<file path="src/rtl/ccd_line_driver.sv">
`timescale 1ns/1ps
// ccd_line_driver: CCD line timing generator (SH, F1/F2, RS, CP, pixel valid) paced by a pixel clock-enable.
// Define CCD_SHUTTER_EN to add the shut_pos input and an electronic-shutter second SH pulse.
module ccd_line_driver #(
    parameter int LINE_WIDTH = 2088,
    parameter int LOAD_CLKS  = 13,
    parameter int SH_START   = 2,
    parameter int SH_END     = 9,
    parameter int CNT_W      = 23
) (
    input  logic             sys_clk,
    input  logic             sys_rst_n,
    input  logic [7:0]       f1_freq,
    input  logic [CNT_W-1:0] f_cnt,
    input  logic             mode,
    input  logic             start,
`ifdef CCD_SHUTTER_EN
    input  logic [CNT_W-1:0] shut_pos,
`endif
    output logic             sh,
    output logic             f1,
    output logic             f2,
    output logic             rs,
    output logic             cp,
    output logic             pclk,
    output logic             rs_plus,
    output logic             os_tvalid,
    output logic             os_first,
    output logic             busy,
    output logic             trig_ovr,
    output logic [15:0]      line_cnt
);

    typedef enum logic [1:0] {IDLE, LOAD, TRAN, WAIT} state_t;

    localparam logic [CNT_W-1:0] LOAD_LAST  = CNT_W'(LOAD_CLKS - 1);
    localparam logic [CNT_W-1:0] TRAN_LAST  = CNT_W'(LINE_WIDTH - 1);
    localparam logic [CNT_W-1:0] SH_FIRST   = CNT_W'(SH_START);
    localparam logic [CNT_W-1:0] SH_LAST    = CNT_W'(SH_END);
    localparam logic [CNT_W-1:0] MIN_PERIOD = CNT_W'(LINE_WIDTH + LOAD_CLKS + 1);
    localparam logic [CNT_W-1:0] CNT_ONE    = CNT_W'(1);

    state_t           state, state_nxt;
    logic [CNT_W-1:0] pix, pix_nxt;
    logic [CNT_W-1:0] f_lat, wait_last;
    logic             has_wait;
    logic             armed, pending, consume, tran_exit;
    logic [7:0]       div_cnt, div_nxt, f1_even, n_live, n_lat, n_eff;
    logic             tick, cp_phase, f1_hold, gate, shut_on;

    // Divisor follows the input while idle and is frozen for the duration of a line.
    assign f1_even = f1_freq & 8'hFE;
    assign n_live  = (f1_even < 8'd4) ? 8'd4 : f1_even;
    assign n_eff   = (state == IDLE) ? n_live : n_lat;
    assign tick    = (div_cnt >= n_eff - 8'd1);
    assign div_nxt = tick ? 8'd0 : div_cnt + 8'd1;

    // NOTE: state uses non-blocking assignments with an asynchronous reset so every
    // register updates from pre-edge values and reset never waits for a clock edge.
    always_ff @(posedge sys_clk or negedge sys_rst_n) begin
        if (!sys_rst_n) begin
            div_cnt  <= '0;
            pclk     <= 1'b0;
            rs_plus  <= 1'b0;
            cp_phase <= 1'b0;
        end else begin
            div_cnt  <= div_nxt;
            pclk     <= (div_nxt < (n_eff >> 1));
            rs_plus  <= (div_nxt < 8'd2);
            cp_phase <= (div_nxt == 8'd2) || (div_nxt == 8'd3);
        end
    end

    assign has_wait  = (f_lat > MIN_PERIOD);
    assign wait_last = f_lat - MIN_PERIOD - CNT_ONE;

    // NOTE: every signal written here gets a default first, so no path can infer a latch.
    always_comb begin
        state_nxt = state;
        pix_nxt   = pix;
        consume   = 1'b0;
        tran_exit = 1'b0;
        if (tick) begin
            pix_nxt = pix + CNT_ONE;
            unique case (state)
                IDLE: begin
                    pix_nxt = '0;
                    if (armed && (!mode || pending)) begin
                        state_nxt = LOAD;
                        consume   = 1'b1;
                    end
                end
                LOAD: if (pix == LOAD_LAST) begin
                    state_nxt = TRAN;
                    pix_nxt   = '0;
                end
                TRAN: if (pix == TRAN_LAST) begin
                    state_nxt = has_wait ? WAIT : IDLE;
                    pix_nxt   = '0;
                    tran_exit = 1'b1;
                end
                WAIT: if (pix == wait_last) begin
                    state_nxt = IDLE;
                    pix_nxt   = '0;
                end
            endcase
        end
    end

    always_ff @(posedge sys_clk or negedge sys_rst_n) begin
        if (!sys_rst_n) begin
            state    <= IDLE;
            pix      <= '0;
            armed    <= 1'b0;
            pending  <= 1'b0;
            trig_ovr <= 1'b0;
            n_lat    <= 8'd4;
            f_lat    <= '0;
            line_cnt <= '0;
        end else begin
            state    <= state_nxt;
            pix      <= pix_nxt;
            trig_ovr <= start && pending && !consume;
            if (tick && state == IDLE) armed <= 1'b1;
            // A trigger arriving on the consuming cycle is kept for the next line.
            if (consume) pending <= start;
            else if (start) pending <= 1'b1;
            if (consume) begin
                n_lat <= n_live;
                f_lat <= f_cnt;
            end
            if (tran_exit) line_cnt <= line_cnt + 16'd1;
        end
    end

`ifdef CCD_SHUTTER_EN
    localparam int             CW1      = CNT_W + 1;
    localparam logic [CNT_W:0] SHUT_LEN = CW1'(SH_END - SH_START + 1);
    localparam logic [CNT_W:0] LOAD_LEN = CW1'(LOAD_CLKS);

    logic [CNT_W-1:0] line_pos, shut_lat;
    logic [CNT_W:0]   period_x, shut_end_x;
    logic             shut_ok, shut_ok_nxt;

    assign period_x    = (f_cnt > MIN_PERIOD) ? {1'b0, f_cnt} : {1'b0, MIN_PERIOD};
    assign shut_end_x  = {1'b0, shut_pos} + SHUT_LEN;
    assign shut_ok_nxt = ({1'b0, shut_pos} >= LOAD_LEN) && (shut_end_x <= period_x - CW1'(1));

    always_ff @(posedge sys_clk or negedge sys_rst_n) begin
        if (!sys_rst_n) begin
            line_pos <= '0;
            shut_lat <= '0;
            shut_ok  <= 1'b0;
        end else begin
            if (consume) begin
                line_pos <= '0;
                shut_lat <= shut_pos;
                shut_ok  <= shut_ok_nxt;
            end else if (tick && state != IDLE) begin
                line_pos <= line_pos + CNT_ONE;
            end
        end
    end

    assign shut_on = shut_ok && busy && (line_pos >= shut_lat) &&
                     ({1'b0, line_pos} < {1'b0, shut_lat} + SHUT_LEN);
`else
    assign shut_on = 1'b0;
`endif

    assign busy      = (state != IDLE);
    assign f1_hold   = (state == LOAD);
    assign gate      = !f1_hold;
    assign sh        = (f1_hold && pix >= SH_FIRST && pix <= SH_LAST) || shut_on;
    assign os_tvalid = (state == TRAN);
    assign os_first  = (state == TRAN) && (pix == '0);
    assign f2        = pclk | f1_hold;
    assign f1        = ~f2;
    assign rs        = gate & rs_plus;
    assign cp        = gate & cp_phase;

endmodule
</file>
<file path="config.mk">
export PLATFORM = asap7
export DESIGN_NAME = ccd_line_driver
export DESIGN_NICKNAME = d
export VERILOG_FILES = /design/src/rtl/ccd_line_driver.sv
export SDC_FILE = /design/constraint.sdc
export NUM_CORES = 1
export LEC_CHECK = 0
export ABC_AREA = 1
export ABC_CLOCK_PERIOD_IN_PS = 380
export BUFFER_PORTS_ARGS = -buffer_cell BUFx4_ASAP7_75t_R
export CORE_UTILIZATION = 55
export CORNER = BC
export CTS_CLUSTER_DIAMETER = 50
export DETAILED_ROUTE_END_ITERATION = 16
export PLACE_DENSITY = 0.85
export REMOVE_ABC_BUFFERS = 1
export SYNTH_ARGS = -nofsm -noshare
export SYNTH_HDL_FRONTEND = slang
export SYNTH_SLANG_ARGS = --single-unit
</file>
<file path="constraint.sdc">
# times in ps, capacitances in fF
create_clock -name sys_clk -period 380 [get_ports sys_clk]
set_clock_uncertainty 5 [all_clocks]
set_input_delay 114 -clock sys_clk [delete_from_list [all_inputs] [get_ports sys_clk]]
set_output_delay 114 -clock sys_clk [all_outputs]
set_load 2 [all_outputs]
</file>
==> results.py, run 1 <==
metrics = {
    "synthesis": {
        "synth.ff_latch_count": 85,
        "synth_most_common_cell": "NOR2x1_ASAP7_75t_R",
        "yosysTopAreaCellShare": 0.333,
        "synth_area_leaders": "DFFASRHQNx1_ASAP7_75t_R, XOR2x2_ASAP7_75t_R, NOR2x1_ASAP7_75t_R",
        "dominantRegCellSynth": "DFFASRHQNx1_ASAP7_75t_R",
        "yosysWarningCount": 1,
        "post_synth.cell_area_avg_um2": 0.132,
        "yosysTopAreaCell": "DFFASRHQNx1_ASAP7_75t_R",
        "syn_inst": 730,
        "netlist-cell-type-count": 35,
        "synth_area_um2": 96.6,
        "seq_area_frac_synth": 0.333,
        "yosys-top-cells-count": "NOR2x1_ASAP7_75t_R, INVx1_ASAP7_75t_R, DFFASRHQNx1_ASAP7_75t_R",
        "ys_async_sr_fraction": 1.00,
    },
    "sta": {
        "fmax_mhz": 2690,
        "grt_setup_unrepaired": "false",
        "min_period_over_period": 0.978,
        "setup-violations-final": 0,
        "report.final.slew_viol_count": 0,
        "finalHoldViolations": 0,
        "tightest_slew_ps": 126,
        "slew-limit-headroom": 0.607,
        "worst_slack_ps": 8.49,
        "layout_min_cycle_time_ps": 372,
    },
    "floorplan": {
        "fp.coreArea_um2": 171,
        "fp-row-count": 48,
        "design.portCount": 62,
        "dieArea_um2": 233,
        "fp.dieH_um": 15.3,
        "fp.dieW_um": 15.3,
        "initial_core_util": 0.566,
    },
    "clock_tree": {
        "post_cts_hold_buffer_count": 0,
        "clock_sinks": 85,
        "root_buffer": "BUFx4_ASAP7_75t_R",
        "cts_inserted_buffers": 9,
        "tritoncts": "done",
        "worst_skew_late_latency_ps": 49,
        "clk_pin_slew_ps": 22,
        "cts-root-to-sink-buffers": 2,
        "cts_htree_levels": 3,
    },
    "placed_design": {
        "placed_cells": 1008,
        "finalWeightedCongestion": 0.553,
        "io_buffer_count": 60,
        "detailedPlace.worstSlack_ps": -45.6,
        "hpwl_um": 1320,
    },
    "critical_path": {
        "critPathRequiredTime_ps": 261,
        "critical_path_class": "flip-flop to output pin",
        "startpoint_type": "flip-flop",
        "reg2reg_setup_slack_ps": 20,
        "r2r_cells": 17,
        "crit_arrival_ps": 253,
        "end_kind": "output pin",
        "maximum_fanout_count_along_the_critical_path": 4,
    },
    "route": {
        "routed_wirelength_um": 1640,
        "first_pass_iters": 4,
        "route.detailed.vias_per_inst": 6.24,
        "route.detailed.wl_per_inst_um": 1.59,
        "route.antenna.remaining_nets": 0,
        "routed-via-count": 6443,
        "drc": 0,
        "detail_route.iter0.violations": 145,
    },
    "power": {
        "pwr-share-comb": 0.695,
        "power.share.switching": 0.468,
        "total_power_density_per_cell_area_nw_per_um2": 24300,
        "leakagePower_nw": 67.9,
        "internal_power_mw": 1.49,
        "power.sequential.fraction": 0.227,
        "clock_power_share": 0.079,
        "peakVddDrop_mv": 5.20,
        "total_power_mw": 2.79,
        "switching_power_mw": 1.31,
    },
    "finish": {
        "diode_insertion_count_for_antenna_repair": 0,
        "synthToLayoutAreaGrowth_pct": 18.7,
        "proportion_of_layout_cells_with_a_drive_suffix_above_1": 0.283,
        "num-nets-final": 967,
        "post_layout_nonfiller_instances": 1032,
    },
    "global_route": {
        "grt.overflow.total": 0,
        "maximum_number_of_pins_on_one_net_before_global_route_repair": 61,
        "grt_pass1_wl_um": 2760,
        "vias_in_the_first_global_route": 6270,
        "track_usage": 0.0909,
    },
    "run": {
        "drv.max_cap_violation_count": 0,
    },
    "hold_path": {
        "min_path_type": "flip-flop to flip-flop",
        "min_path_cells": 1,
    },
    "outcome": {
        "outcome": "complete, no violations",
    },
}
==> per-layer routing <==
layer	track usage	vias to the layer above	routed length, um
M7	0	-	0
M6	0	0	0
M5	0.0288	2	52
M4	0.0186	43	131
M3	0.193	264	855
M2	0.202	3522	599
M1	-	2612	-
==> layout by cell type, fill, tap and decap left out, types with 2 or more instances in the layout <==
| cell type | instances |
|---|---|
| XOR2x2_ASAP7_75t_R | 65 |
| INVx1_ASAP7_75t_R | 111 |
| TIEHIx1_ASAP7_75t_R | 85 |
| NAND2x2_ASAP7_75t_R | 9 |
| NOR2x2_ASAP7_75t_R | 4 |
| OAI21x1_ASAP7_75t_R | 42 |
| OR4x1_ASAP7_75t_R | 2 |
| NOR3x1_ASAP7_75t_R | 10 |
| NOR2x1_ASAP7_75t_R | 114 |
| NAND3x2_ASAP7_75t_R | 2 |
| NAND3x1_ASAP7_75t_R | 19 |
| AOI21x1_ASAP7_75t_R | 36 |
| DFFASRHQNx1_ASAP7_75t_R | 85 |
| OR3x1_ASAP7_75t_R | 2 |
| AO21x1_ASAP7_75t_R | 42 |
| AOI22x1_ASAP7_75t_R | 2 |
| INVx4_ASAP7_75t_R | 2 |
| XNOR2x2_ASAP7_75t_R | 9 |
| BUFx3_ASAP7_75t_R | 63 |
| OAI22x1_ASAP7_75t_R | 2 |
| BUFx6f_ASAP7_75t_R | 7 |
| INVx3_ASAP7_75t_R | 2 |
| INVx5_ASAP7_75t_R | 2 |
| OA21x2_ASAP7_75t_R | 7 |
| AND3x1_ASAP7_75t_R | 25 |
| AND2x2_ASAP7_75t_R | 16 |
| AND4x1_ASAP7_75t_R | 9 |
| BUFx4_ASAP7_75t_R | 69 |
| NAND2x1_ASAP7_75t_R | 76 |
| AND5x1_ASAP7_75t_R | 7 |
==> logic make-up after synthesis <==
logic type | synth area share
and+or+nand+nor | 0.310
DFF | 0.333
xor gates and xnor gates | 0.125
AOI/OAI and AO/OA | 0.147
other | 0.000453
adders and majority gates | 0.00136
buffers and inverters | 0.0830
==> stage by stage <==
step	TNS (ps)	instance area, um2	hold WS, ps	utilization
after floorplan	-7923	97.4	31.9	-
after global placement	-1939	112	32.9	0.657
after detailed placement	-2253	112	33.4	0.657
after CTS	0	114	33.6	0.667
after global routing	0	115	35.6	0.672
final	0	115	33.7	0.672
==> area by class of cell <==
cell class | instances | area (um2)
Clock inverter | 4 | 0.379
Inverter | 114 | 5.12
Timing Repair Buffer | 131 | 12.8
Sequential cell | 85 | 32.2
Fill cell | 883 | 56.1
Tap cell | 96 | 2.80
Multi-Input combinational cell | 506 | 56.4
Clock buffer | 11 | 1.33
Tie cell | 85 | 3.72
==> worst max-delay path, stage by stage, from the launching register on <==
cell and delay [ps]:
DFFASRHQNx1_ASAP7_75t_R 56, AND2x2_ASAP7_75t_R 20, AND3x1_ASAP7_75t_R 23, AND3x1_ASAP7_75t_R 22
AND5x1_ASAP7_75t_R 32, AND5x1_ASAP7_75t_R 29, BUFx4_ASAP7_75t_R 20
==> final timing paths <==
kind	startpoint	endpoint
worst max-delay path	pix[14]	sh
worst min-delay path	line_cnt[14]	line_cnt[14]
worst max register to register	f_lat[0]	pix[7]
worst min register to register	line_cnt[14]	line_cnt[14]
max in group asynchronous	sys_rst_n	n_lat[2]
min in group asynchronous	sys_rst_n	f_lat[11]
==> state kept, by name (all words and copies together), names as in the netlist <==
name / cells
f_lat: 23
pix: 23
line_cnt: 16
div_cnt: 8
n_lat: 7
state: 2
armed: 1
cp_phase: 1
pclk: 1
pending: 1
rs_plus: 1
trig_ovr: 1
==> power by group through the flow <==
| stage | logic (mW) | registers (mW) | clock network [mW] |
|---|---|---|---|
| after floorplan | 1.56 | 0.635 | 0 |
| after global placement | 1.88 | 0.642 | 0 |
| after detailed placement | 1.90 | 0.643 | 0 |
| after CTS | 1.91 | 0.634 | 0.223 |
| after global routing | 2.02 | 0.643 | 0.232 |
| final | 1.94 | 0.633 | 0.220 |
==> what timing repair did <==
| item | 4_1_cts | 5_1_grt |
|---|---|---|
| hold endpoints to repair | 0 | 0 |
| setup buffers | 0 | 9 |
| resized for setup | 0 | 1 |
| setup endpoints to repair | 0 | 9 |
(Power assumes the default switching activity.)
==> run 2, diff against run 1 <==
ABC_CLOCK_PERIOD_IN_PS = 445   (was 380)
CORE_UTILIZATION = 60   (was 55)
PLACE_DENSITY = 0.88   (was 0.85)
clock period = 445 ps   (was 380 ps; I/O delays follow)
==> run 2 against run 1 <==
Critical path type is now flip-flop to flip-flop. Power decreased by 19%. Global-route usage increased by 0.31 points. Sequential power decreased by 13%. Cell count decreased by 5.2%. Hold slack got worse by 0.39 ps. Utilization increased by 3.0 points. Via count decreased by 2.9%. Sequential cell count unchanged. Combinational power decreased by 22%. Clock-buffer cell count increased by 2.
==> results.py, run 2 (same netlist as run 1, synthesis figures left out) <==
metrics = {
    "sta": {
        "layout_min_cycle_time_ps": 415,
        "slew-limit-headroom": 0.435,
        "fmax_mhz": 2410,
        "tightest_slew_ps": 181,
        "grt_setup_unrepaired": "false",
        "report.final.slew_viol_count": 0,
        "setup-violations-final": 0,
        "finalHoldViolations": 0,
        "worst_slack_ps": 30.3,
        "min_period_over_period": 0.932,
    },
    "clock_tree": {
        "cts_htree_levels": 3,
        "cts.repair_timing.setup_buffer_count": 0,
        "ctsResizeCount": 0,
        "worst_skew_late_latency_ps": 50,
        "clock_sinks": 85,
        "post_cts_hold_buffer_count": 0,
        "tritoncts": "done",
        "root_buffer": "BUFx4_ASAP7_75t_R",
        "cts_inserted_buffers": 9,
        "cts-root-to-sink-buffers": 2,
        "clk_pin_slew_ps": 20,
    },
    "finish": {
        "post_layout_util": 0.702,
        "layout.cells.most_common": "NOR2x1_ASAP7_75t_R",
        "diode_insertion_count_for_antenna_repair": 0,
        "num-nets-final": 917,
        "proportion_of_layout_cells_with_a_drive_suffix_above_1": 0.243,
        "synthToLayoutAreaGrowth_pct": 13.9,
        "biggestRegsByFlops": "f_lat x23, pix x23, line_cnt x16",
        "mostFrequentLayoutCells": "NOR2x1_ASAP7_75t_R, INVx1_ASAP7_75t_R, DFFASRHQNx1_ASAP7_75t_R, TIEHIx1_ASAP7_75t_R, NAND2x1_ASAP7_75t_R",
        "layout.cell_area.non_filler_um2": 110,
    },
    "route": {
        "route.detailed.wl_per_inst_um": 1.60,
        "wl_m2_um": 577,
        "route.detailed.vias_per_inst": 6.40,
        "drc": 0,
        "m3_length_um": 791,
        "route.antenna.remaining_nets": 0,
        "detail_route.iter0.violations": 123,
        "routed_wirelength_um": 1570,
        "first_pass_iters": 4,
        "m4RoutedLength_um": 144,
        "routed-via-count": 6258,
    },
    "power": {
        "peakVddDrop_mv": 4.41,
        "leakagePower_nw": 63.3,
        "power.share.switching": 0.478,
        "pwr-share-comb": 0.671,
        "switching_power_mw": 1.08,
        "total_power_density_per_cell_area_nw_per_um2": 20600,
        "internal_power_mw": 1.18,
        "clock_power_share": 0.086,
        "power.sequential.fraction": 0.243,
    },
    "critical_path": {
        "critPathRequiredTime_ps": 475,
        "critical_path_class": "flip-flop to flip-flop",
        "maximum_fanout_count_along_the_critical_path": 21,
        "reg2reg_setup_slack_ps": 30,
        "startpoint_type": "flip-flop",
        "end_kind": "flip-flop",
        "crit_arrival_ps": 445,
    },
    "floorplan": {
        "initial_core_util": 0.616,
        "fp-row-count": 46,
        "fp.dieH_um": 14.7,
        "dieArea_um2": 216,
        "design.portCount": 62,
        "fp.coreArea_um2": 157,
        "fp.dieW_um": 14.7,
    },
    "run": {
        "drv.max_cap_violation_count": 0,
    },
    "global_route": {
        "grt.overflow.total": 0,
        "track_usage": 0.0941,
        "maximum_number_of_pins_on_one_net_before_global_route_repair": 86,
        "grt_pass1_wl_um": 2630,
        "vias_in_the_first_global_route": 5999,
    },
    "placed_design": {
        "io_buffer_count": 60,
        "detailed_place.area_um2": 108,
        "finalWeightedCongestion": 0.551,
        "hpwl_um": 1240,
        "detailedPlace.worstSlack_ps": -0.185,
    },
    "hold_path": {
        "min_path_type": "flip-flop to flip-flop",
    },
    "outcome": {
        "outcome": "complete, no violations",
    },
}
-- run 2: cell types whose count changed in the layout (fill, tap and decap cells not counted), sizes merged --
| cell | change |
|---|---|
| INV | -2 |
| BUF | -48 |
-- run 2: metal layers --
| metal | GRT usage | share of wire | vias to the layer above |
|---|---|---|---|
| M7 | 0 | 0 | - |
| M6 | 0 | 0 | 0 |
| M5 | 0.0310 | 0.034 | 0 |
| M4 | 0.0262 | 0.092 | 45 |
| M3 | 0.195 | 0.50 | 310 |
| M2 | 0.207 | 0.37 | 3390 |
| M1 | - | - | 2513 |
-- run 2: cell type report --
cell class / instances / area, um2
tie cells: 85 / 3.72
flip-flops and latches: 85 / 32.2
well taps: 92 / 2.68
clock inverters: 2 / 0.175
inverters: 114 / 5.12
multi-input cells: 506 / 56.4
fillers: 808 / 46.8
clock buffers: 13 / 1.63
repair buffers: 81 / 8.19
-- run 2: power by group through the flow --
| stage | combinational, mW | clock (mW) | sequential, mW |
|---|---|---|---|
| finish | 1.52 | 0.196 | 0.549 |
| global route | 1.59 | 0.207 | 0.559 |
| CTS | 1.52 | 0.198 | 0.550 |
| global placement | 1.50 | 0 | 0.556 |
| detailed placement | 1.52 | 0 | 0.557 |
| floorplan | 1.34 | 0 | 0.542 |
-- run 2: worst paths after layout --
kind / startpoint / cells after the start / to
setup reg to reg: f_lat[0] / 16 / pix[18]
setup / recovery: f_lat[0] / 16 / pix[18]
min in group asynchronous: sys_rst_n / 1 / line_cnt[13]
hold / removal: line_cnt[10] / 1 / line_cnt[10]
max in group asynchronous: sys_rst_n / 1 / n_lat[2]
hold reg to reg: line_cnt[10] / 1 / line_cnt[10]
-- run 2: metrics by stage --
stage               cells  hold WS (ps)  power [mW]  setup TNS (ps)
floorplan             790          31.9        1.88           -4696
global placement      963          32.7        2.06               0
detailed placement    963          33.2        2.07          -0.185
CTS                   978          33.3        2.27               0
global route          978          34.0        2.35               0
finish                978          33.3        2.26               0
-- run 2: critical path, stage by stage, from the launching register on --
cell and delay, ps:
DFFASRHQNx1_ASAP7_75t_R 57, NOR2x1_ASAP7_75t_R 23, AOI21x1_ASAP7_75t_R 25, OAI21x1_ASAP7_75t_R 22
OAI21x1_ASAP7_75t_R 14, NAND3x1_ASAP7_75t_R 26, NOR3x1_ASAP7_75t_R 35, NAND3x1_ASAP7_75t_R 37
INVx1_ASAP7_75t_R 12, NAND2x1_ASAP7_75t_R 15, XNOR2x2_ASAP7_75t_R 28, NAND2x1_ASAP7_75t_R 9
NOR3x1_ASAP7_75t_R 12, OAI21x1_ASAP7_75t_R 18, NOR2x1_ASAP7_75t_R 13, BUFx6f_ASAP7_75t_R 22
NOR2x1_ASAP7_75t_R 12
==> run 3, diff against run 2 <==
REMOVE_ABC_BUFFERS = unset   (was 1)
==> run 3 against run 2 <==
Clock-buffer cell count stayed put. Combinational power hardly changed. Utilization is 0.093 points higher. Global-route usage is 0.19 points higher. Maximum frequency is 4.3% higher. Sequential cell count stayed put. Wire length is 2.6% higher. Non-clock buffer count stayed put. Critical path type is now input pin to flip-flop.
==> results.py, run 3 (same netlist as run 1, synthesis figures left out) <==
metrics = {
    "outcome": {
        "outcome": "complete, no violations",
    },
    "global_route": {
        "maximum_number_of_pins_on_one_net_before_global_route_repair": 86,
        "track_usage": 0.0959,
        "grt.overflow.total": 0,
        "vias_in_the_first_global_route": 5922,
        "grt_pass1_wl_um": 2690,
    },
    "finish": {
        "post_layout_nonfiller_instances": 978,
        "layout.cells.most_common": "NOR2x1_ASAP7_75t_R",
        "proportion_of_layout_cells_with_a_drive_suffix_above_1": 0.243,
        "biggestRegsByFlops": "f_lat x23, pix x23, line_cnt x16",
        "synthToLayoutAreaGrowth_pct": 14.1,
        "diode_insertion_count_for_antenna_repair": 0,
        "num-nets-final": 917,
        "mostFrequentLayoutCells": "NOR2x1_ASAP7_75t_R, INVx1_ASAP7_75t_R, DFFASRHQNx1_ASAP7_75t_R, TIEHIx1_ASAP7_75t_R, NAND2x1_ASAP7_75t_R",
    },
    "sta": {
        "finalHoldViolations": 0,
        "worst_slack_ps": 47.5,
        "fmax_mhz": 2520,
        "layout_min_cycle_time_ps": 398,
        "setup-tns-final_ps": 0,
        "slew-limit-headroom": 0.439,
        "tightest_slew_ps": 179,
        "report.final.slew_viol_count": 0,
        "grt_setup_unrepaired": "false",
        "timing.hold.ws_ps": 32.9,
        "min_period_over_period": 0.893,
        "setup-violations-final": 0,
    },
    "route": {
        "wl_m2_um": 591,
        "routed-via-count": 6309,
        "routed_wirelength_um": 1610,
        "route.detailed.wl_per_inst_um": 1.64,
        "m3_length_um": 828,
        "m4RoutedLength_um": 134,
        "first_pass_iters": 3,
        "route.antenna.remaining_nets": 0,
        "drc": 0,
        "route.detailed.vias_per_inst": 6.45,
        "detail_route.iter0.violations": 125,
        "dr.max_layer_used": "M5",
    },
    "clock_tree": {
        "cts.repair_timing.setup_buffer_count": 0,
        "cts_htree_levels": 3,
        "root_buffer": "BUFx4_ASAP7_75t_R",
        "cts-root-to-sink-buffers": 2,
        "worst_skew_late_latency_ps": 49,
        "tritoncts": "done",
        "post_cts_hold_buffer_count": 0,
        "clk_pin_slew_ps": 19,
        "cts_inserted_buffers": 9,
        "ctsResizeCount": 0,
        "clock_sinks": 85,
    },
    "placed_design": {
        "finalWeightedCongestion": 0.546,
        "placed_cells": 963,
        "hpwl_um": 1280,
        "detailedPlace.worstSlack_ps": 0.210,
        "io_buffer_count": 60,
    },
    "floorplan": {
        "dieArea_um2": 216,
        "fp-row-count": 46,
        "fp.coreArea_um2": 157,
        "design.portCount": 62,
        "fp.dieH_um": 14.7,
        "fp.dieW_um": 14.7,
        "initial_core_util": 0.616,
    },
    "power": {
        "clock_power_share": 0.088,
        "switching_power_mw": 1.09,
        "peakVddDrop_mv": 4.90,
        "leakagePower_nw": 63.6,
        "pwr-share-comb": 0.671,
        "total_power_density_per_cell_area_nw_per_um2": 20700,
        "power.share.switching": 0.477,
        "power.sequential.fraction": 0.241,
        "internal_power_mw": 1.19,
    },
    "critical_path": {
        "critPathRequiredTime_ps": 473,
        "timing.critical_path.slowest_cell_delay_ps": 28,
        "maximum_fanout_count_along_the_critical_path": 10,
        "path_common_cell": "OAI21x1_ASAP7_75t_R",
        "end_kind": "flip-flop",
        "worst_path_dominant_cell_family": "simple AND/OR/NAND/NOR gates",
        "critPathSlowestCell": "AND5x2_ASAP7_75t_R",
        "crit_arrival_ps": 426,
        "startpoint_type": "input pin",
        "critical_path_class": "input pin to flip-flop",
        "r2r_end": "pix[20]",
        "critical_path.reg2reg.startpoint": "f_lat[0]",
        "worstPathCellList": "BUFx4 -> NOR2x1 -> INVx1 -> OAI21x1 -> AOI21x1 -> BUFx3 -> NAND3x2 -> NOR2x1 -> OAI21x1 -> NAND2x1 -> NOR2x2 -> AOI21x1 -> NAND2x2 -> BUFx3 -> AND5x2 -> BUFx6f -> NAND2x1 -> OAI21x1",
        "reg2reg_setup_slack_ps": 51,
        "cp.buffers_inverters": 5,
        "r2r_cells": 16,
    },
    "hold_path": {
        "min_path_type": "flip-flop to flip-flop",
        "min-delay-start": "line_cnt[14]",
        "hold-path-endpoint": "line_cnt[14]",
        "min_path_cells": 1,
    },
    "run": {
        "drv.max_cap_violation_count": 0,
    },
}
==> run 3: area by class of cell <==
cell class,instances,area [um2]
multi-input cells,506,56.4
clock buffers,13,1.74
flip-flops and latches,85,32.2
repair buffers,81,8.25
fillers,814,46.7
clock inverters,2,0.160
inverters,114,5.12
well taps,92,2.68
tie cells,85,3.72
==> run 3: stage by stage <==
| stage | instance area (um2) | util | total power, mW |
|---|---|---|---|
| global route | 110 | 0.702 | 2.36 |
| global placement | 108 | 0.690 | 2.06 |
| finish | 110 | 0.702 | 2.28 |
| floorplan | 100 | - | 1.93 |
| detailed placement | 108 | 0.690 | 2.08 |
| CTS | 110 | 0.702 | 2.28 |
==> run 3: worst reg2reg max path, stage delays in order (launching register included) <==
cell and delay (ps):
DFFASRHQNx1_ASAP7_75t_R 57, NOR2x1_ASAP7_75t_R 23, AOI21x1_ASAP7_75t_R 27, OAI21x1_ASAP7_75t_R 24, OAI21x1_ASAP7_75t_R 15, NAND3x1_ASAP7_75t_R 27, NOR3x1_ASAP7_75t_R 36, NAND3x1_ASAP7_75t_R 22
INVx1_ASAP7_75t_R 10, NAND2x1_ASAP7_75t_R 15, XNOR2x2_ASAP7_75t_R 28, NAND2x1_ASAP7_75t_R 10, NOR3x1_ASAP7_75t_R 14, OAI21x1_ASAP7_75t_R 18, NOR2x1_ASAP7_75t_R 17, BUFx6f_ASAP7_75t_R 21
NOR2x1_ASAP7_75t_R 14
==> run 3: worst max-delay path by stage <==
stage               startpoint            to  slack (ps)  cells after the start
floorplan           f1_freq[5]  line_cnt[13]          13                     17
global placement    f1_freq[6]   line_cnt[8]           2                     16
detailed placement  f1_freq[3]   line_cnt[8]         0.2                     16
CTS                    pix[13]            sh          48                      6
global route          f_lat[0]        pix[5]          34                     16
finish              f1_freq[3]   line_cnt[5]          47                     18
==> run 3: routing by layer <==
layer | vias up | GRT usage
M1 | 2511 | -
M2 | 3452 | 0.217
M3 | 297 | 0.200
M4 | 49 | 0.0192
M5 | 0 | 0.0308
M6 | 0 | 0
M7 | - | 0
==> run 3: power by group through the flow <==
stage	Combinational, mW	Clock, mW	Sequential [mW]
2_1_floorplan	1.42	0	0.510
3_3_place_gp	1.51	0	0.555
3_5_place_dp	1.53	0	0.556
4_1_cts	1.53	0.202	0.549
5_1_grt	1.60	0.211	0.558
6_report	1.53	0.201	0.549
